## src/rtl/cache_ctrl_wb.sv

```systemverilog
// cache_ctrl_wb: miss controller for split I/D caches sharing one memory port.
// Data side is write-back: dirty victims are evicted before the refill.
module cache_ctrl_wb #(
    parameter int WORD_W = 16,
    parameter int WPL    = 4,
    parameter int ADDR_W = 16,
    parameter int CNT_W  = 16,
    parameter int PRIO_D = 1,
    localparam int LINE_W = WORD_W * WPL,
    localparam int OFF_W  = $clog2(WPL),
    localparam int LA_W   = ADDR_W - OFF_W
) (
    input  logic              clk,
    input  logic              rst_n,
    input  logic [ADDR_W-1:0] i_addr,
    input  logic              i_hit,
    input  logic [LINE_W-1:0] i_line,
    input  logic [ADDR_W-1:0] d_addr,
    input  logic              d_rd,
    input  logic              d_wr,
    input  logic [WORD_W-1:0] d_wdata,
    input  logic              d_hit,
    input  logic              d_dirty,
    input  logic [LINE_W-1:0] d_line,
    input  logic [LA_W-1:0]   d_victim_la,
    input  logic [LINE_W-1:0] mem_rdata,
    input  logic              mem_rdy,
    output logic [WORD_W-1:0] instr,
    output logic              i_rdy,
    output logic [WORD_W-1:0] d_rdata,
    output logic              d_rdy,
    output logic              icache_we,
    output logic              dcache_we,
    output logic              dcache_wdirty,
    output logic [LINE_W-1:0] dcache_wline,
    output logic              mem_re,
    output logic              mem_we,
    output logic [LA_W-1:0]   mem_la,
    output logic [LINE_W-1:0] mem_wline,
    output logic [CNT_W-1:0]  i_miss_cnt,
    output logic [CNT_W-1:0]  d_miss_cnt,
    output logic [CNT_W-1:0]  evict_cnt
);

    typedef enum logic [1:0] {
        S_IDLE  = 2'd0,
        S_EVICT = 2'd1,
        S_DFILL = 2'd2,
        S_IFILL = 2'd3
    } state_t;

    state_t r_state;
    state_t w_next;

    logic [CNT_W-1:0] r_i_miss_cnt;
    logic [CNT_W-1:0] r_d_miss_cnt;
    logic [CNT_W-1:0] r_evict_cnt;

    logic [OFF_W-1:0] w_i_off;
    logic [OFF_W-1:0] w_d_off;
    logic [LA_W-1:0]  w_i_la;
    logic [LA_W-1:0]  w_d_la;
    logic             w_dreq;
    logic             w_dmiss;
    logic             w_imiss;
    logic             w_take_d;
    logic             w_in_idle;
    logic             w_go_ifill;
    logic             w_go_evict;
    logic             w_go_dfill;

    function automatic logic [WORD_W-1:0] f_word(
        input logic [LINE_W-1:0] line,
        input logic [OFF_W-1:0]  off
    );
        logic [WORD_W-1:0] w;
        w = '0;
        for (int k = 0; k < WPL; k++) begin
            if (off == OFF_W'(k)) w = line[k*WORD_W +: WORD_W];
        end
        return w;
    endfunction

    function automatic logic [LINE_W-1:0] f_merge(
        input logic [LINE_W-1:0] line,
        input logic [OFF_W-1:0]  off,
        input logic [WORD_W-1:0] word
    );
        logic [LINE_W-1:0] l;
        l = line;
        for (int k = 0; k < WPL; k++) begin
            if (off == OFF_W'(k)) l[k*WORD_W +: WORD_W] = word;
        end
        return l;
    endfunction

    assign w_i_off = i_addr[OFF_W-1:0];
    assign w_d_off = d_addr[OFF_W-1:0];
    assign w_i_la  = i_addr[ADDR_W-1:OFF_W];
    assign w_d_la  = d_addr[ADDR_W-1:OFF_W];

    // a store wins over a load when both strobes are high
    assign w_dreq   = d_rd | d_wr;
    assign w_dmiss  = w_dreq & ~d_hit;
    assign w_imiss  = ~i_hit;
    assign w_take_d = w_dmiss & (~w_imiss | (PRIO_D != 0));

    assign w_in_idle  = (r_state == S_IDLE);
    assign w_go_ifill = w_in_idle && (w_next == S_IFILL);
    assign w_go_evict = w_in_idle && (w_next == S_EVICT);
    assign w_go_dfill = w_in_idle && (w_next == S_DFILL);

    // state register
    always_ff @(posedge clk or negedge rst_n) begin
        if (!rst_n) r_state <= S_IDLE;
        else        r_state <= w_next;
    end

    // saturating miss/eviction statistics
    always_ff @(posedge clk or negedge rst_n) begin
        if (!rst_n) begin
            r_i_miss_cnt <= '0;
            r_d_miss_cnt <= '0;
            r_evict_cnt  <= '0;
        end else begin
            if (w_go_ifill && (r_i_miss_cnt != '1))
                r_i_miss_cnt <= r_i_miss_cnt + CNT_W'(1);
            if ((w_go_evict || w_go_dfill) && (r_d_miss_cnt != '1))
                r_d_miss_cnt <= r_d_miss_cnt + CNT_W'(1);
            if (w_go_evict && (r_evict_cnt != '1))
                r_evict_cnt <= r_evict_cnt + CNT_W'(1);
        end
    end

    assign i_miss_cnt = r_i_miss_cnt;
    assign d_miss_cnt = r_d_miss_cnt;
    assign evict_cnt  = r_evict_cnt;

    // next-state and output decode; strobes are squashed while in reset
    always_comb begin
        w_next        = r_state;
        instr         = '0;
        i_rdy         = 1'b0;
        d_rdata       = '0;
        d_rdy         = 1'b0;
        icache_we     = 1'b0;
        dcache_we     = 1'b0;
        dcache_wdirty = 1'b0;
        dcache_wline  = '0;
        mem_re        = 1'b0;
        mem_we        = 1'b0;
        mem_la        = '0;
        mem_wline     = '0;
        case (r_state)
            S_IDLE: begin
                i_rdy = i_hit;
                instr = f_word(i_line, w_i_off);
                if (w_dreq && d_hit) begin
                    d_rdy   = 1'b1;
                    d_rdata = f_word(d_line, w_d_off);
                    if (d_wr) begin
                        dcache_we     = 1'b1;
                        dcache_wdirty = 1'b1;
                        dcache_wline  = f_merge(d_line, w_d_off, d_wdata);
                    end
                end
                if (w_take_d)
                    w_next = d_dirty ? S_EVICT : S_DFILL;
                else if (w_imiss)
                    w_next = S_IFILL;
            end
            S_EVICT: begin
                mem_we    = 1'b1;
                mem_la    = d_victim_la;
                mem_wline = d_line;
                if (mem_rdy) w_next = S_DFILL;
            end
            S_DFILL: begin
                mem_re = 1'b1;
                mem_la = w_d_la;
                if (mem_rdy) begin
                    dcache_we     = 1'b1;
                    dcache_wdirty = d_wr;
                    dcache_wline  = d_wr ?
                        f_merge(mem_rdata, w_d_off, d_wdata) : mem_rdata;
                    d_rdy         = 1'b1;
                    d_rdata       = f_word(mem_rdata, w_d_off);
                    w_next        = S_IDLE;
                end
            end
            S_IFILL: begin
                mem_re = 1'b1;
                mem_la = w_i_la;
                if (mem_rdy) begin
                    icache_we = 1'b1;
                    i_rdy     = 1'b1;
                    instr     = f_word(mem_rdata, w_i_off);
                    w_next    = S_IDLE;
                end
            end
            default: w_next = S_IDLE;
        endcase
        if (!rst_n) begin
            i_rdy     = 1'b0;
            d_rdy     = 1'b0;
            icache_we = 1'b0;
            dcache_we = 1'b0;
            mem_re    = 1'b0;
            mem_we    = 1'b0;
        end
    end

endmodule

```

## config.mk

```make
export PLATFORM = ihp-sg13g2
export DESIGN_NAME = cache_ctrl_wb
export DESIGN_NICKNAME = d
export VERILOG_FILES = /design/src/rtl/cache_ctrl_wb.sv
export SDC_FILE = /design/constraint.sdc
export NUM_CORES = 1
export LEC_CHECK = 0
export ABC_AREA = 1
export ABC_CLOCK_PERIOD_IN_PS = 4800
export BUFFER_PORTS_ARGS = -buffer_cell sg13g2_buf_2
export CAP_MARGIN = 20
export CORE_MARGIN = 20
export CORE_UTILIZATION = 50
export CTS_BUF_LIST = sg13g2_buf_8 sg13g2_buf_16
export CTS_CLUSTER_SIZE = 6
export DETAILED_ROUTE_END_ITERATION = 12
export GPL_ROUTABILITY_DRIVEN = 1
export PLACE_DENSITY_LB_ADDON = 0.3
export SYNTH_ARGS = -nofsm -noshare
export SYNTH_HDL_FRONTEND = slang
export SYNTH_SLANG_ARGS = --single-unit
```

## constraint.sdc

```tcl
create_clock -name clk -period 4.8 [get_ports clk]
set_input_delay 1.44 -clock clk [delete_from_list [all_inputs] [get_ports clk]]
set_output_delay 1.44 -clock clk [all_outputs]
set_load 0.02 [all_outputs]
```

## ihp-sg13g2_excerpts/config.mk

```make
# Excerpt of ihp-sg13g2/config.mk
# A value set with ?= is a default, which the design's own settings replace.
export DONT_USE_CELLS += \
sg13g2_lgcp_1 \
sg13g2_sighold \
sg13g2_slgcp_1 \
sg13g2_dfrbp_2
export IO_PLACER_V ?= Metal2
export IO_PLACER_H ?= Metal3
export CORE_MARGIN ?= 17.5
export PLACE_DENSITY ?= 0.65
export MIN_ROUTING_LAYER    ?= Metal2
export MAX_ROUTING_LAYER    ?= Metal5
```

## ihp-sg13g2_excerpts/tech.lef

```lef
# Excerpt of ihp-sg13g2/lef/sg13g2_tech.lef
LAYER Metal2
  TYPE ROUTING ;
  DIRECTION VERTICAL ;
  PITCH 0.48 ;
  WIDTH 0.20 ;
END Metal2
LAYER Metal3
  TYPE ROUTING ;
  DIRECTION HORIZONTAL ;
  PITCH 0.42 ;
  WIDTH 0.20 ;
END Metal3
LAYER Metal4
  TYPE ROUTING ;
  DIRECTION VERTICAL ;
  PITCH 0.48 ;
  WIDTH 0.20 ;
END Metal4
LAYER Metal5
  TYPE ROUTING ;
  DIRECTION HORIZONTAL ;
  PITCH 0.42 ;
  WIDTH 0.20 ;
END Metal5
# Excerpt of ihp-sg13g2/lef/sg13g2_stdcell.lef
SITE CoreSite
  CLASS CORE ;
  SIZE 0.48 BY 3.78 ;
END CoreSite
```

## ihp-sg13g2_excerpts/setRC.tcl

```tcl
# Excerpt of ihp-sg13g2/setRC.tcl
# kohm/um and pF/um, for estimates until the routed wires are extracted.
set_layer_rc -layer Metal2 -resistance 2.53519E-03 -capacitance 1.69121E-04
set_layer_rc -layer Metal3 -resistance 1.54329E-03 -capacitance 1.82832E-04
set_layer_rc -layer Metal4 -resistance 6.31424E-04 -capacitance 1.66454E-04
set_layer_rc -layer Metal5 -resistance 6.84051E-04 -capacitance 8.57431E-05
set_wire_rc -signal -resistance 2.07259E-03 -capacitance 1.73072E-04
set_wire_rc -clock -resistance 2.48603E-03 -capacitance 1.44812E-04
```

## ihp-sg13g2_excerpts/cells.lib

```liberty
/* Excerpt of the cell library that the flow read, with its values unchanged. Cells: for some kinds
   of gate, the type with the most total area after synthesis of the first run. It also covers part
   of the worst setup path after synthesis of the first run. Some of that path's arcs have their
   delay table, in full. Other cells, attributes and tables are omitted. */
/* ihp-sg13g2/lib/sg13g2_stdcell_typ_1p20V_25C.lib */
library (sg13g2_stdcell_typ_1p20V_25C) {
  delay_model : table_lookup;
  capacitive_load_unit (1,pf);
  leakage_power_unit : "1pW";
  time_unit : "1ns";
  voltage_unit : "1V";
  nom_temperature : 25;
  nom_voltage : 1.2;
  operating_conditions (sg13g2_stdcell_typ_1p20V_25C) {
    process : 1;
    temperature : 25;
    voltage : 1.2;
  }
  lu_table_template (TIMING_DELAY_7x7ds1) {
    variable_1 : input_net_transition;
    variable_2 : total_output_net_capacitance;
  }
  cell (sg13g2_a21oi_1) {
    area : 9.072;
    pin (Y) {
      direction : "output";
      function : "!((A1*A2)+B1)";
      timing () {
        related_pin : "A2";
        timing_sense : negative_unate;
        timing_type : combinational;
        cell_fall (TIMING_DELAY_7x7ds1) {
          index_1 ("0.0186, 0.0966, 0.174, 0.3294, 0.6408, 1.263, 2.5074");
          index_2 ("0.001, 0.0234, 0.039, 0.0648, 0.108, 0.18, 0.3");
          values ( \
            "0.0437264, 0.138243, 0.202253, 0.307777, 0.484323, 0.777835, 1.26719", \
            "0.0725252, 0.175583, 0.240124, 0.345771, 0.522307, 0.816419, 1.30523", \
            "0.0914559, 0.207923, 0.275062, 0.381905, 0.558629, 0.85247, 1.34211", \
            "0.117786, 0.261257, 0.336195, 0.449849, 0.629933, 0.924408, 1.41415", \
            "0.153592, 0.344823, 0.436272, 0.566693, 0.762833, 1.06775, 1.55973", \
            "0.200996, 0.46861, 0.587389, 0.752247, 0.983912, 1.32493, 1.84301", \
            "0.265774, 0.637842, 0.805929, 1.027, 1.32473, 1.73945, 2.33171" \
          );
        }
      }
    }
    pin (A1) {
      direction : "input";
      capacitance : 0.00301392;
    }
    pin (A2) {
      direction : "input";
      capacitance : 0.00304949;
    }
    pin (B1) {
      direction : "input";
      capacitance : 0.00287829;
    }
  }
  cell (sg13g2_a22oi_1) {
    area : 10.8486;
    cell_leakage_power : 138.865;
    pin (Y) {
      direction : "output";
      function : "!((A1*A2)+(B1*B2))";
    }
    pin (A1) {
      direction : "input";
      capacitance : 0.00310361;
    }
    pin (A2) {
      direction : "input";
      capacitance : 0.00309569;
    }
    pin (B1) {
      direction : "input";
      capacitance : 0.00303787;
    }
    pin (B2) {
      direction : "input";
      capacitance : 0.00301539;
    }
  }
  cell (sg13g2_dfrbpq_1) {
    area : 48.9888;
    cell_leakage_power : 510.516;
    pin (Q) {
      direction : "output";
      function : "IQ";
    }
    pin (CLK) {
      direction : "input";
      capacitance : 0.00276968;
    }
    pin (D) {
      direction : "input";
      capacitance : 0.00141962;
    }
    pin (RESET_B) {
      direction : "input";
      capacitance : 0.00508666;
    }
    ff (IQ,IQN) {
      clear : "RESET_B'";
      clocked_on : "CLK";
      next_state : "D";
    }
  }
  cell (sg13g2_nand2_1) {
    area : 7.2576;
    cell_leakage_power : 81.2456;
    pin (Y) {
      direction : "output";
      function : "!(A*B)";
    }
    pin (A) {
      direction : "input";
      capacitance : 0.00288593;
    }
    pin (B) {
      direction : "input";
      capacitance : 0.00297812;
    }
  }
  cell (sg13g2_nor2b_1) {
    area : 9.072;
    cell_leakage_power : 130.258;
    pin (Y) {
      direction : "output";
      function : "!(A+!B_N)";
    }
    pin (A) {
      direction : "input";
      capacitance : 0.00292348;
    }
    pin (B_N) {
      direction : "input";
      capacitance : 0.00226593;
    }
  }
  cell (sg13g2_o21ai_1) {
    area : 9.072;
    cell_leakage_power : 126.64;
    pin (Y) {
      direction : "output";
      function : "!((A1+A2)*B1)";
      timing () {
        related_pin : "A2";
        timing_sense : negative_unate;
        timing_type : combinational;
        cell_rise (TIMING_DELAY_7x7ds1) {
          index_1 ("0.0186, 0.0966, 0.174, 0.3294, 0.6408, 1.263, 2.5074");
          index_2 ("0.001, 0.0234, 0.039, 0.0648, 0.108, 0.18, 0.3");
          values ( \
            "0.0584838, 0.216364, 0.323736, 0.501108, 0.797254, 1.29094, 2.11355", \
            "0.0878974, 0.251992, 0.359716, 0.537206, 0.834034, 1.32767, 2.1505", \
            "0.108542, 0.286795, 0.394957, 0.572486, 0.869307, 1.3633, 2.186", \
            "0.138326, 0.351492, 0.466028, 0.646014, 0.942668, 1.43697, 2.25916", \
            "0.182284, 0.454787, 0.590403, 0.787454, 1.09313, 1.58775, 2.4096", \
            "0.246029, 0.602823, 0.773941, 1.01491, 1.36082, 1.8818, 2.7062", \
            "0.341258, 0.812032, 1.03885, 1.34698, 1.78162, 2.39048, 3.28783" \
          );
        }
      }
    }
    pin (A1) {
      direction : "input";
      capacitance : 0.00337155;
    }
    pin (A2) {
      direction : "input";
      capacitance : 0.0033406;
    }
    pin (B1) {
      direction : "input";
      capacitance : 0.00320963;
    }
  }
}
```

======== After elaboration in Yosys (flattened, before gate mapping) ========
Cells that the tools add are included.
cells by class
  $add $sub $neg .......................... 3
  multiplexer cells ....................... 60
  bitwise operators ....................... 3
  reductions and logical operators ........ 12
  eq/ne operators ......................... 15
operator list
  cell                                                                   count
  16-bit two-way mux                                                     27
  64-bit two-way mux                                                     5
  64-bit case mux with 2 select lines                                    1
  16-bit case mux with 2 select lines                                    2
  16-bit by 1-bit adder with 16-bit output, second input constant        3
  16-bit inequality test, second input constant                          3
  14-bit case mux with 3 select lines                                    1
  2-bit equality test, second input constant                             8
  1-bit two-way mux                                                      14
  2-bit two-way mux                                                      5
  2-bit by 1-bit equality test with 1-bit output, second input constant  4
  1-bit case mux with 2 select lines                                     4
  1-bit logical AND                                                      7
  2-bit logical NOT                                                      3
  2-bit case mux with 3 select lines                                     1
  2-bit OR reduction                                                     1
  1-bit AND                                                              1
  1-bit logical OR                                                       1
  1-bit inverter                                                         1
  1-bit bitwise OR                                                       1
word-level totals
  input bits .............................. 262
  output and inout port bits .............. 229
  word-level logic and storage cells ...... 97
  flip-flop bits (word level) ............. 50

======== Longest topological paths before layout ========
Gate-level depths: netlist of the first run.
  depth in word-level cells ............... 8
  gate-level depth with buffers ........... 15
  mapped depth without buffers ............ 13

======== Worst setup path before layout of the first run ========
No wires, ideal clock.
  kind .................................... input -> output
  start ................................... input d_addr[0]
  end ..................................... output dcache_wline[22]
  setup slack ............................. 994 ps
  data arrival time ....................... 2366 ps
  buffers on the path ..................... 3
  cell stages on the path ................. 8
  data required time ...................... 3360 ps
  cells stage by stage .................... buf_1 > inv_1 > nor2_1 > buf_1 > nor2_1 > buf_1 > a21oi_1 > o21ai_1
on the way
  word-level cells in the longest chain between the ends .. 5
  elaborated cells on any way between the ends .. 8
  classes of those cells .................. eq/ne: 1; mux: 7
ends and longest elaborated chain
  element                                             RTL line  text
  start, declared                                     18        input logic [ADDR_W-1:0] d_addr,
  2-bit by 1-bit equality test with 1-bit output (*)  92        if (off == OFF_W'(k)) l[k*WORD_W +: WORD_W] = word;
  16-bit two-way mux                                  92
  64-bit two-way mux, on equally long branches        184, 161
  64-bit two-way mux, on equally long branches        181, 158
  64-bit case mux with 2 select lines (*)             154       case (r_state)
  end, declared                                       35        output logic [LINE_W-1:0] dcache_wline,
Mark *: on every way between the ends. The rest lies on a longest branch, timed or not.

======== Worst setup path in the final report of the first run ========
  start ................................... input d_wr
  end ..................................... output dcache_wline[42]
on the way
  word-level cells in the longest chain between the ends .. 4
  elaborated cells on any way between the ends .. 7
  classes of those cells .................. mux: 5; bitwise: 1; reduce/logical: 1
ends and longest elaborated chain
  element                                  RTL line  text
  start, declared                          20        input logic d_wr,
  1-bit bitwise OR                         103       assign w_dreq = d_rd | d_wr;
  1-bit logical AND                        158       if (w_dreq && d_hit) begin
  64-bit two-way mux                       158
  64-bit case mux with 2 select lines (*)  154
Marks and branches as above.

======== The excerpt's cells in the synthesized netlist of the first run ========
instances and area
  library cell      count  total area (µm²)
  dfrbpq_1          50     2449.4
  a22oi_1           128    1388.6
  nor2b_1           145    1315.4
  a21oi_1           140    1270.1
  o21ai_1           138    1251.9
  nand2_1           126    914.5
  other types (17)  400    3565.3
  total             1127   12155.3

======== Slew, load and delay along the worst setup path after synthesis of the first run ========
No wires, ideal clock.
start of the path
  kind .................................... input -> output
  arrival at the input port ............... 1.4400 ns
arc by arc
  library cell  pins   edges       input transition (ns)  load capacitance (pF)  arc delay (ns)
  buf_1         A->X   fall->fall  0.0000                 0.0179                 0.0863
  inv_1         A->Y   fall->rise  0.0635                 0.0060                 0.0489
  nor2_1        B->Y   rise->fall  0.0409                 0.0022                 0.0313
  buf_1         A->X   fall->fall  0.0306                 0.0158                 0.0944
  nor2_1        B->Y   fall->rise  0.0578                 0.0209                 0.1699
  buf_1         A->X   rise->rise  0.1888                 0.0310                 0.1949
  a21oi_1       A2->Y  rise->fall  0.1351                 0.0032                 0.0925
  o21ai_1       A2->Y  fall->rise  0.0523                 0.0200                 0.2074
at the end point
  data arrival time ....................... 2.3655 ns
  data required time ...................... 3.3600 ns
  setup slack ............................. 0.9945 ns

==> results of run 1 <==
-- flip-flops by register name (all words and copies together) (netlist names) --
name,cells
evict_cnt,16
r_state,2
i_miss_cnt,16
d_miss_cnt,16
-- final timing paths --
kind / start / endpoint / slack (ns) / depth (start not counted)
min in group asynchronous: rst_n / d_miss_cnt[11] / 1.71 / 2
max: d_wr / dcache_wline[42] / 0.49 / 10
max reg2reg: d_miss_cnt[0] / d_miss_cnt[2] / 2.32 / 11
max in group asynchronous: rst_n / d_miss_cnt[6] / 2.23 / 6
min: i_miss_cnt[3] / i_miss_cnt[3] / 0.31 / 2
min reg2reg: i_miss_cnt[3] / i_miss_cnt[3] / 0.31 / 2
-- worst min-delay path, stage by stage (launching register included) --
cell,delay [ns]
dfrbpq_1,0.19
nand2_1,0.04
nand2_1,0.04
-- synth_stat cells --
library cell,number
nor2b_1,145
a21oi_1,140
o21ai_1,138
a22oi_1,128
nand2_1,126
buf_1,83
nand3_1,69
and2_1,64
dfrbpq_1,50
inv_1,44
or2_1,32
nand2_2,25
nor2_1,25
xnor2_1,17
xor2_1,9
nor3_2,7
nor3_1,6
buf_4,5
nand4_1,5
buf_2,4
nand2b_1,3
buf_8,1
nor2b_2,1
-- layout make-up --
| class | count | area share [%] |
|---|---|---|
| Sequential cell | 50 | 14.33 |
| Multi-Input combinational cell | 940 | 51.11 |
| Clock buffer | 9 | 1.242 |
| Timing Repair Buffer | 624 | 31.72 |
| Clock inverter | 6 | 0.1911 |
| Inverter | 44 | 1.401 |
-- stage by stage --
| step | power [uW] | cells |
|---|---|---|
| after global placement | 2026 | 1658 |
| after floorplan | 1443 | 1127 |
| after global routing | 2433 | 1673 |
| after detailed placement | 2049 | 1658 |
| final | 2315 | 1673 |
| after CTS | 2298 | 1673 |
-- power groups by stage --
| stage | logic [uW] | clock network [uW] | registers, uW |
|---|---|---|---|
| after floorplan | 762 | 0 | 681 |
| after global placement | 1360 | 0 | 668 |
| after detailed placement | 1380 | 0 | 670 |
| after CTS | 1390 | 247 | 665 |
| after global routing | 1500 | 265 | 670 |
| final | 1400 | 248 | 666 |
-- placed cells by master, fill, tap and decap left out, types with 32 or more instances in the layout --
| cell | netlist | layout |
|---|---|---|
| inv_1 | 44 | 50 |
| buf_2 | 4 | 492 |
| a22oi_1 | 128 | 128 |
| nand2_1 | 126 | 126 |
| a21oi_1 | 140 | 140 |
| buf_1 | 83 | 132 |
| o21ai_1 | 138 | 138 |
| nand3_1 | 69 | 69 |
| nor2b_1 | 145 | 145 |
| and2_1 | 64 | 64 |
| dfrbpq_1 | 50 | 50 |
| or2_1 | 32 | 32 |
-- metal layers --
| layer | up-vias | GRT usage [%] | part of all wire, % |
|---|---|---|---|
| Metal3 | 716 | 28.56 | 45 |
| Metal1 | 5034 | - | - |
| Metal5 | - | 0.06308 | 0.51 |
| Metal2 | 4911 | 42.15 | 46 |
| Metal4 | 45 | 0.6539 | 8.3 |
-- kinds of logic after synthesis --
family / count (synthesis) / share of synthesized area, %
buffers and inverters: 137 / 8.016
and+or+nand+nor: 508 / 36.56
DFF: 50 / 20.15
AOI/OAI and AO/OA: 406 / 32.17
xor gates and xnor gates: 26 / 3.105
==> results_dict.tcl, run 1 <==
set metrics [dict create \
    multi_input_area_sq_um 8736 \
    syn_inst 1127 \
    start_util_pct 51.71 \
    wl_metal4_mm 4.445 \
    cp_num_buf_inv 6 \
    fin_skew_ns 0.004554 \
    yosys.area.top_type "dfrbpq_1" \
    power_frac_comb_pct 60.6 \
    initialDrtViolationCount 1186 \
    cts.sinks 50 \
    cts_made_buffers 9 \
    track_usage_pct 17.47 \
    ant_nets 0 \
    routed_wl_mm 53.49 \
    ir_worst_vdd_uv 3886 \
    hold_buffers 0 \
    metal3WireLength_mm 24.29 \
    tns_ns 0 \
    cts_root_buffer "buf_8" \
    drc 0 \
    netlist_area_sq_um 12160 \
    clk_latency_ns 0.18 \
    fmax_mhz 232.0 \
    grt_pass1_wl_mm 75.73 \
    syn2layout_area_growth_pct 40.55 \
    startpoint_type "primary input" \
    taps 0 \
    nets 1931 \
    yosys.area.top_type_share_pct 20.15 \
    worst_pin_slew_ns 0.4498 \
    cpMaxStageDelayCell "nor3_1" \
    period_minus_slack_ns 4.310 \
    cts_resized 0 \
    grt_pass1_vias 9844 \
    hold_violations 0 \
    ys_ff_latch 50 \
    crit_required_ns 3.36 \
    n_antenna_cell 0 \
    final_area_sq_um 17090 \
    power.internal_uw 1266 \
    die_height_um 196.0 \
    ff_latch_area_sq_um 2449 \
    cts_setup_buffers 0 \
    hold_ws_ns 0.3060 \
    drv_fanout 0 \
    cp_top_family "buffers and inverters" \
    rsz0062_at_grt "no" \
    vias_per_cell 6.399 \
    min_path_type "flip-flop to flip-flop" \
    synth_nets 1389 \
    gp_congestion 0.6698 \
    worstPathMaxFanout 8 \
    finalCoreUtilization_pct 72.69 \
    rows 40 \
    grt_overflow_total 0 \
    n_fill_cell 1290 \
    maxCapViolations 0 \
    cp-end-kind "output port" \
    crit_path_cell_trace "buf_2 -> inv_1 -> buf_1 -> nor3_1 -> buf_2 -> buf_1 -> nor2b_1 -> o21ai_1 -> o21ai_1 -> buf_2" \
    boundaryPins 491 \
    slew_headroom_pct 82.06 \
    metal2_length_mm 24.48 \
    dpl-instance-area_sq_um 16850 \
    fin_crit_sh_pct 89.80 \
    status "finished, final reports clean" \
    synth_area_per_cell_sq_um 10.79 \
    swShare_pct 45.32 \
    cp.arrival_ns 2.87 \
    routedWlPerCell_um 31.97 \
    first_pass_iters 5 \
    path_clk_slew_ns 0.03 \
    core-area_sq_um 23510 \
    layout_setup_ws_ns 0.4898 \
    cts_htree_levels 3 \
    setup_viol 0 \
    slew_violations 0 \
    antenna_found_initial 0 \
    cpMostUsedCell "buf_2" \
    dpl_worst_slack_ns 0.5551 \
    yosysWarnings 1 \
    synth.area.top_cells "dfrbpq_1 (20%), a22oi_1 (11%), nor2b_1 (11%)" \
    grt_max_degree 9 \
    power.switching_uw 1049 \
    synth_cell_types 23 \
    io_buffers 490 \
    cp_slowest_stage_delay_ns 0.40 \
    hpwlAfterDp_mm 46.74 \
    drive_gt1_share_pct 31.92 \
    dieArea_sq_um 38400 \
    p_leak_uw 0.5000 \
    clock_power_share_pct 10.7 \
    seq_area_frac_synth_pct 20.15 \
    die_w_um 196.0 \
    cellPowerDensity_nw_per_um2 135.5 \
    worst-setup-path-type "primary input to output port" \
    dr_total_vias 10710 \
    cts_tree "done" \
    clk_path_buf_depth 2 \
    seq_power_share_pct 28.8 \
]
(Power assumes the default switching activity.)
==> run 2, diff against run 1 <==
--- a/config.mk
+++ b/config.mk
@@ -5,7 +5,6 @@
 export SDC_FILE = /design/constraint.sdc
 export NUM_CORES = 1
 export LEC_CHECK = 0
-export ABC_AREA = 1
 export ABC_CLOCK_PERIOD_IN_PS = 4800
 export BUFFER_PORTS_ARGS = -buffer_cell sg13g2_buf_2
 export CAP_MARGIN = 20
@@ -16,6 +15,7 @@
 export DETAILED_ROUTE_END_ITERATION = 12
 export GPL_ROUTABILITY_DRIVEN = 1
 export PLACE_DENSITY_LB_ADDON = 0.3
+export SLEW_MARGIN = 20
 export SYNTH_ARGS = -nofsm -noshare
 export SYNTH_HDL_FRONTEND = slang
 export SYNTH_SLANG_ARGS = --single-unit
==> run 2 against run 1 <==
Effect of this change: first-iteration DRC count down 32%; critical path depth fell by 2; routed wire length shrank 2.1%; total power is 7.0% higher; utilization shrank 3.6 points; worst hold slack worse by 0.0094 ns; cell count shrank 17%; register-to-register slack improved by 0.97 ns; critical endpoint is now d_rdata[9]; highest routed layer unchanged.
==> results_dict.tcl, run 2 <==
set metrics [dict create \
    cp-end-kind "output port" \
    slew_headroom_pct 83.19 \
    hold_violations 0 \
    timing.rr.start "r_state[0]" \
    antenna_found_initial 0 \
    start_util_pct 51.14 \
    layout_setup_ws_ns 0.5253 \
    fin_skew_ns 0.003027 \
    n_antenna_cell 0 \
    hold_buffers 0 \
    syn2layout_area_growth_pct 34.99 \
    cp-startpoint "d_addr[1]" \
    boundaryPins 491 \
    ff_latch_area_sq_um 2449 \
    worst_pin_slew_ns 0.4215 \
    synth_nets 1136 \
    synth_cell_types 36 \
    tns_ns 0 \
    core-area_sq_um 25680 \
    die_height_um 202.1 \
    netlist_top_cells_count "mux2_1 (139), inv_1 (111), a22oi_1 (95)" \
    fmax_mhz 233.9 \
    worstPathMaxFanout 8 \
    seq_area_frac_synth_pct 18.65 \
    ff2ff_setup_slack_ns 3.29 \
    maxCapViolations 0 \
    ant_nets 0 \
    startpoint_type "primary input" \
    stdcell_count 1386 \
    yosysMostFrequentCell "mux2_1" \
    clk_latency_ns 0.17 \
    clock_power_share_pct 10.0 \
    swShare_pct 42.86 \
    clk_path_buf_depth 2 \
    grt_max_degree 9 \
    drv_fanout 0 \
    nets 1644 \
    yosys.area.top_type "mux2_1" \
    p_leak_uw 0.6176 \
    taps 0 \
    final_common_cell "buf_2" \
    synth.area.top_cells "mux2_1 (19%), dfrbpq_1 (19%), mux4_1 (19%)" \
    crit_required_ns 3.36 \
    seq_power_share_pct 28.6 \
    final_cell_mix "buf_2 (496), mux2_1 (139), inv_1 (117)" \
    dr_total_vias 9140 \
    rows 42 \
    path_clk_slew_ns 0.03 \
    io_buffers 490 \
    cts_setup_buffers 0 \
    yosys.area.top_type_share_pct 19.21 \
    netlist_area_sq_um 13130 \
    drive_gt1_share_pct 37.45 \
    setup_viol 0 \
    placed_cells 1371 \
    worst-setup-path-type "primary input to output port" \
    cts_root_buffer "buf_8" \
    hpwlAfterDp_mm 45.48 \
    min_from "d_miss_cnt[3]" \
    cts.sinks 50 \
    cts_htree_levels 3 \
    n_fill_cell 1316 \
    syn_inst 874 \
    power.switching_uw 1062 \
    ys_ff_latch 50 \
    ir_worst_vdd_uv 2516 \
    cp.arrival_ns 2.83 \
    status "finished, final reports clean" \
    min_path_type "flip-flop to flip-flop" \
    routed_wl_mm 52.35 \
    slew_violations 0 \
    grt_overflow_total 0 \
    dpl_worst_slack_ns 0.5215 \
    dieArea_sq_um 40830 \
    routedWlPerCell_um 37.77 \
    power_frac_comb_pct 61.3 \
    gp_congestion 0.7141 \
    fin_crit_sh_pct 89.06 \
    cts_tree "done" \
    multi_input_area_sq_um 9184 \
    yosysWarnings 1 \
    cts_made_buffers 9 \
    power.internal_uw 1415 \
    initialDrtViolationCount 811 \
    grt_pass1_vias 8769 \
    period_minus_slack_ns 4.275 \
    drc 0 \
    track_usage_pct 16.19 \
    rsz0062_at_grt "no" \
    synth_area_per_cell_sq_um 15.03 \
    die_w_um 202.1 \
    grt_pass1_wl_mm 74.00 \
    cellPowerDensity_nw_per_um2 139.7 \
    cts_resized 0 \
    synth_ff_type "dfrbpq_1" \
    first_pass_iters 5 \
    vias_per_cell 6.595 \
]
==> run 2: per-layer routing <==
layer / GRT usage, % / share of wire, % / wire length [um] / vias to the layer above
Metal1: - / - / - / 4271
Metal2: 39.37 / 47 / 24630 / 4305
Metal3: 25.90 / 46 / 23860 / 556
Metal4: 1.108 / 7.3 / 3827 / 8
Metal5: 0 / 0.073 / 38 / -
==> run 2: final cells by class <==
cell class	count	area share [%]
flip-flops and latches	50	13.81
clock buffers	9	1.197
repair buffers	598	29.59
clock inverters	6	0.1842
inverters	111	3.408
multi-input cells	612	51.80
==> run 2: cells by family (layout without fill, tap and decap cells) <==
logic type | after synthesis | after routing | synth area share [%]
xor gates and xnor gates | 25 | 25 | 2.764
and+or+nand+nor | 226 | 226 | 16.91
DFF | 50 | 50 | 18.65
muxes | 203 | 203 | 37.78
buffers and inverters | 212 | 724 | 11.43
AOI/OAI and AO/OA | 158 | 158 | 12.46
==> run 2: power by group through the flow <==
stage	sequential (uW)	combinational, uW	clock [uW]
2_1_floorplan	732	858	0
3_3_place_gp	709	1490	0
3_5_place_dp	713	1500	0
4_1_cts	708	1510	250
5_1_grt	716	1620	265
6_report	709	1520	249
==> run 2: final timing paths <==
path,depth (start not counted),to
max,8,d_rdata[9]
min,1,d_miss_cnt[3]
max reg2reg,6,evict_cnt[14]
min reg2reg,1,d_miss_cnt[3]
max in group asynchronous,4,i_miss_cnt[10]
min in group asynchronous,1,d_miss_cnt[0]
==> run 2: critical path, stage by stage <==
cell     delay [ns]
buf_2          0.10
buf_1          0.19
buf_2          0.20
buf_1          0.32
mux4_1         0.32
a22oi_1        0.11
inv_1          0.05
buf_2          0.10
==> run 2: per-stage QoR <==
stage / hold slack, ns / utilization, % / area (sq um) / power (uW)
finish: 0.2966 / 69.04 / 17730 / 2478
global placement: 0.2802 / 68.09 / 17490 / 2195
floorplan: 0.3254 / - / 13130 / 1590
CTS: 0.2943 / 69.04 / 17730 / 2466
global route: 0.3139 / 69.04 / 17730 / 2596
detailed placement: 0.2849 / 68.09 / 17490 / 2215
==> run 3, diff against run 2 <==
--- a/config.mk
+++ b/config.mk
@@ -5,11 +5,11 @@
 export SDC_FILE = /design/constraint.sdc
 export NUM_CORES = 1
 export LEC_CHECK = 0
-export ABC_CLOCK_PERIOD_IN_PS = 4800
+export ABC_CLOCK_PERIOD_IN_PS = 4650
 export BUFFER_PORTS_ARGS = -buffer_cell sg13g2_buf_2
 export CAP_MARGIN = 20
 export CORE_MARGIN = 20
-export CORE_UTILIZATION = 50
+export CORE_UTILIZATION = 48
 export CTS_BUF_LIST = sg13g2_buf_8 sg13g2_buf_16
 export CTS_CLUSTER_SIZE = 6
 export DETAILED_ROUTE_END_ITERATION = 12
==> constraint.sdc (replaced) <==
create_clock -name clk -period 4.65 [get_ports clk]
set_input_delay 1.395 -clock clk [delete_from_list [all_inputs] [get_ports clk]]
set_output_delay 1.395 -clock clk [all_outputs]
set_load 0.02 [all_outputs]
==> run 3 against run 2 <==
Effect of this change: critical path depth unchanged; combinational power increased by 3%; sequential share of layout area about the same; critical endpoint is now d_rdata[6]; global-route usage decreased by 0.70 points; sequential power increased by 3.5%; count of clock-buffer cells in the layout unchanged; die area increased by 3.3%; via count decreased by 1.2%; first-iteration DRC count increased by 4.2%; total power increased by 3.3%.
==> results_dict.tcl, run 3 (synthesis results as in run 2) <==
set metrics [dict create \
    clk_path_buf_depth 2 \
    ant_nets 0 \
    ff2ff_setup_slack_ns 2.95 \
    hold_violations 0 \
    drv_fanout 0 \
    cts_made_buffers 9 \
    metal3WireLength_mm 24.11 \
    cp_num_buf_inv 6 \
    grt_pass1_vias 8666 \
    wl_metal4_mm 2.991 \
    cp-startpoint "d_addr[0]" \
    fin_skew_ns 0.002791 \
    power.internal_uw 1466 \
    cts_htree_levels 3 \
    setup_viol 0 \
    grt.metal3_usage_pct 25.79 \
    p_leak_uw 0.6871 \
    dieArea_sq_um 42200 \
    routed_wl_mm 51.74 \
    final_cell_mix "buf_2 (499), mux2_1 (139), inv_1 (117)" \
    tns_ns 0 \
    regToRegEndpoint "i_miss_cnt[14]" \
    initialDrtViolationCount 845 \
    min_path_type "flip-flop to flip-flop" \
    core-area_sq_um 26840 \
    grt_pass1_wl_mm 71.88 \
    die_height_um 205.4 \
    dr_total_vias 9034 \
    endpoint "d_rdata[6]" \
    cpMostUsedCell "buf_2" \
    cts.sinks 50 \
    nets 1646 \
    cts_tree "done" \
    hold_buffers 0 \
    n_antenna_cell 0 \
    final_common_cell "buf_2" \
    crit_cells 8 \
    total_power_uw 2558 \
    startpoint_type "primary input" \
    worstRegToRegCells 8 \
    cts_root_buffer "buf_8" \
    cp-end-kind "output port" \
    timing.rr.start "r_state[1]" \
    metal2_length_mm 24.44 \
    cts_resized 0 \
    period_minus_slack_ns 4.269 \
    crit_path_cell_trace "buf_2 -> buf_1 -> buf_2 -> buf_1 -> mux4_1 -> a22oi_1 -> inv_1 -> buf_2" \
    track_usage_pct 15.49 \
    die_w_um 205.4 \
    swShare_pct 42.65 \
    cellPowerDensity_nw_per_um2 144.1 \
    grt_max_degree 9 \
    status "finished, final reports clean" \
    syn2layout_area_growth_pct 35.20 \
    slew_headroom_pct 74.86 \
    clock_power_share_pct 9.8 \
    slew_violations 0 \
    cp_top_family "buffers and inverters" \
    rows 43 \
    start_util_pct 48.94 \
    maxCapViolations 0 \
    worstPathMaxFanout 8 \
    cpMaxStageDelayCell "buf_1" \
    metal2_usage_pct 36.40 \
    fmax_mhz 234.3 \
    first_pass_iters 5 \
    cp.arrival_ns 2.87 \
    boundaryPins 491 \
    seq_power_share_pct 28.7 \
    drive_gt1_share_pct 37.68 \
    vias_per_cell 6.509 \
    io_buffers 490 \
    grt_overflow_total 0 \
    fin_crit_sh_pct 91.80 \
    power_frac_comb_pct 61.5 \
    taps 0 \
    power.switching_uw 1091 \
    path_clk_slew_ns 0.03 \
    drc 0 \
    routedWlPerCell_um 37.28 \
    metal4_usage_pct 1.045 \
    worst_pin_slew_ns 0.6303 \
    finalCoreUtilization_pct 66.16 \
    gp_congestion 0.7231 \
    antenna_found_initial 0 \
    ir_worst_vdd_uv 3629 \
    cts_setup_buffers 0 \
    cp_slowest_stage_delay_ns 0.32 \
    crit_required_ns 3.25 \
    worst-setup-path-type "primary input to output port" \
    clk_latency_ns 0.17 \
    hpwlAfterDp_mm 44.81 \
    busiest_layer "Metal2" \
    rsz0062_at_grt "no" \
]
[run 3: cell types whose count changed in the layout (fill, tap and decap cells not counted)]
cell / before / now
buf_2: 496 / 499
buf_1: 101 / 99
buf_4: 1 / 2
[run 3: worst min path at each step]
stage,startpoint,slack [ns],cells past startpoint,endpoint
after floorplan,d_miss_cnt[6],0.33,1,d_miss_cnt[6]
after global placement,d_miss_cnt[6],0.28,1,d_miss_cnt[6]
after CTS,i_miss_cnt[9],0.30,1,i_miss_cnt[9]
final,d_miss_cnt[6],0.29,1,d_miss_cnt[6]
after global routing,i_miss_cnt[9],0.31,1,i_miss_cnt[9]
after detailed placement,d_miss_cnt[6],0.29,1,d_miss_cnt[6]
[run 3: cell type report]
cell class / count / area, sq um
Timing Repair Buffer: 600 / 5274
Fill cell: 1420 / 9081
Clock inverter: 6 / 32.66
Inverter: 111 / 604.2
Clock buffer: 9 / 212.3
Multi-Input combinational cell: 612 / 9184
Sequential cell: 50 / 2449
[run 3: worst reg2reg max path, stage by stage, from the launching register on]
cell and delay, ns:
dfrbpq_1 0.22, buf_1 0.14, buf_1 0.21, or3_1 0.22, a21oi_2 0.11, buf_1 0.18
buf_1 0.16, nand4_1 0.19, mux2_1 0.17
[run 3: per-stage QoR]
| step | instance area (sq um) | hold WS, ns | worst slack, ns | std cells |
|---|---|---|---|---|
| after floorplan | 13130 | 0.3254 | 1.045 | 874 |
| after global placement | 17510 | 0.2791 | 0.4503 | 1373 |
| after detailed placement | 17510 | 0.2864 | 0.4094 | 1373 |
| after CTS | 17760 | 0.2975 | 0.4083 | 1388 |
| after global routing | 17760 | 0.3056 | 0.3046 | 1388 |
| final | 17760 | 0.2944 | 0.3811 | 1388 |
[run 3: power by group through the flow]
stage | combinational [uW] | clock, uW | sequential, uW
after floorplan | 885 | 0 | 756
after global placement | 1550 | 0 | 737
after detailed placement | 1560 | 0 | 740
after CTS | 1560 | 253 | 735
after global routing | 1670 | 269 | 743
final | 1570 | 250 | 734
[run 3: routing by layer]
metal	vias to the layer above	share of wire (%)
Metal5	-	0.38
Metal2	4279	47
Metal3	452	47
Metal4	26	5.8
Metal1	4277	-
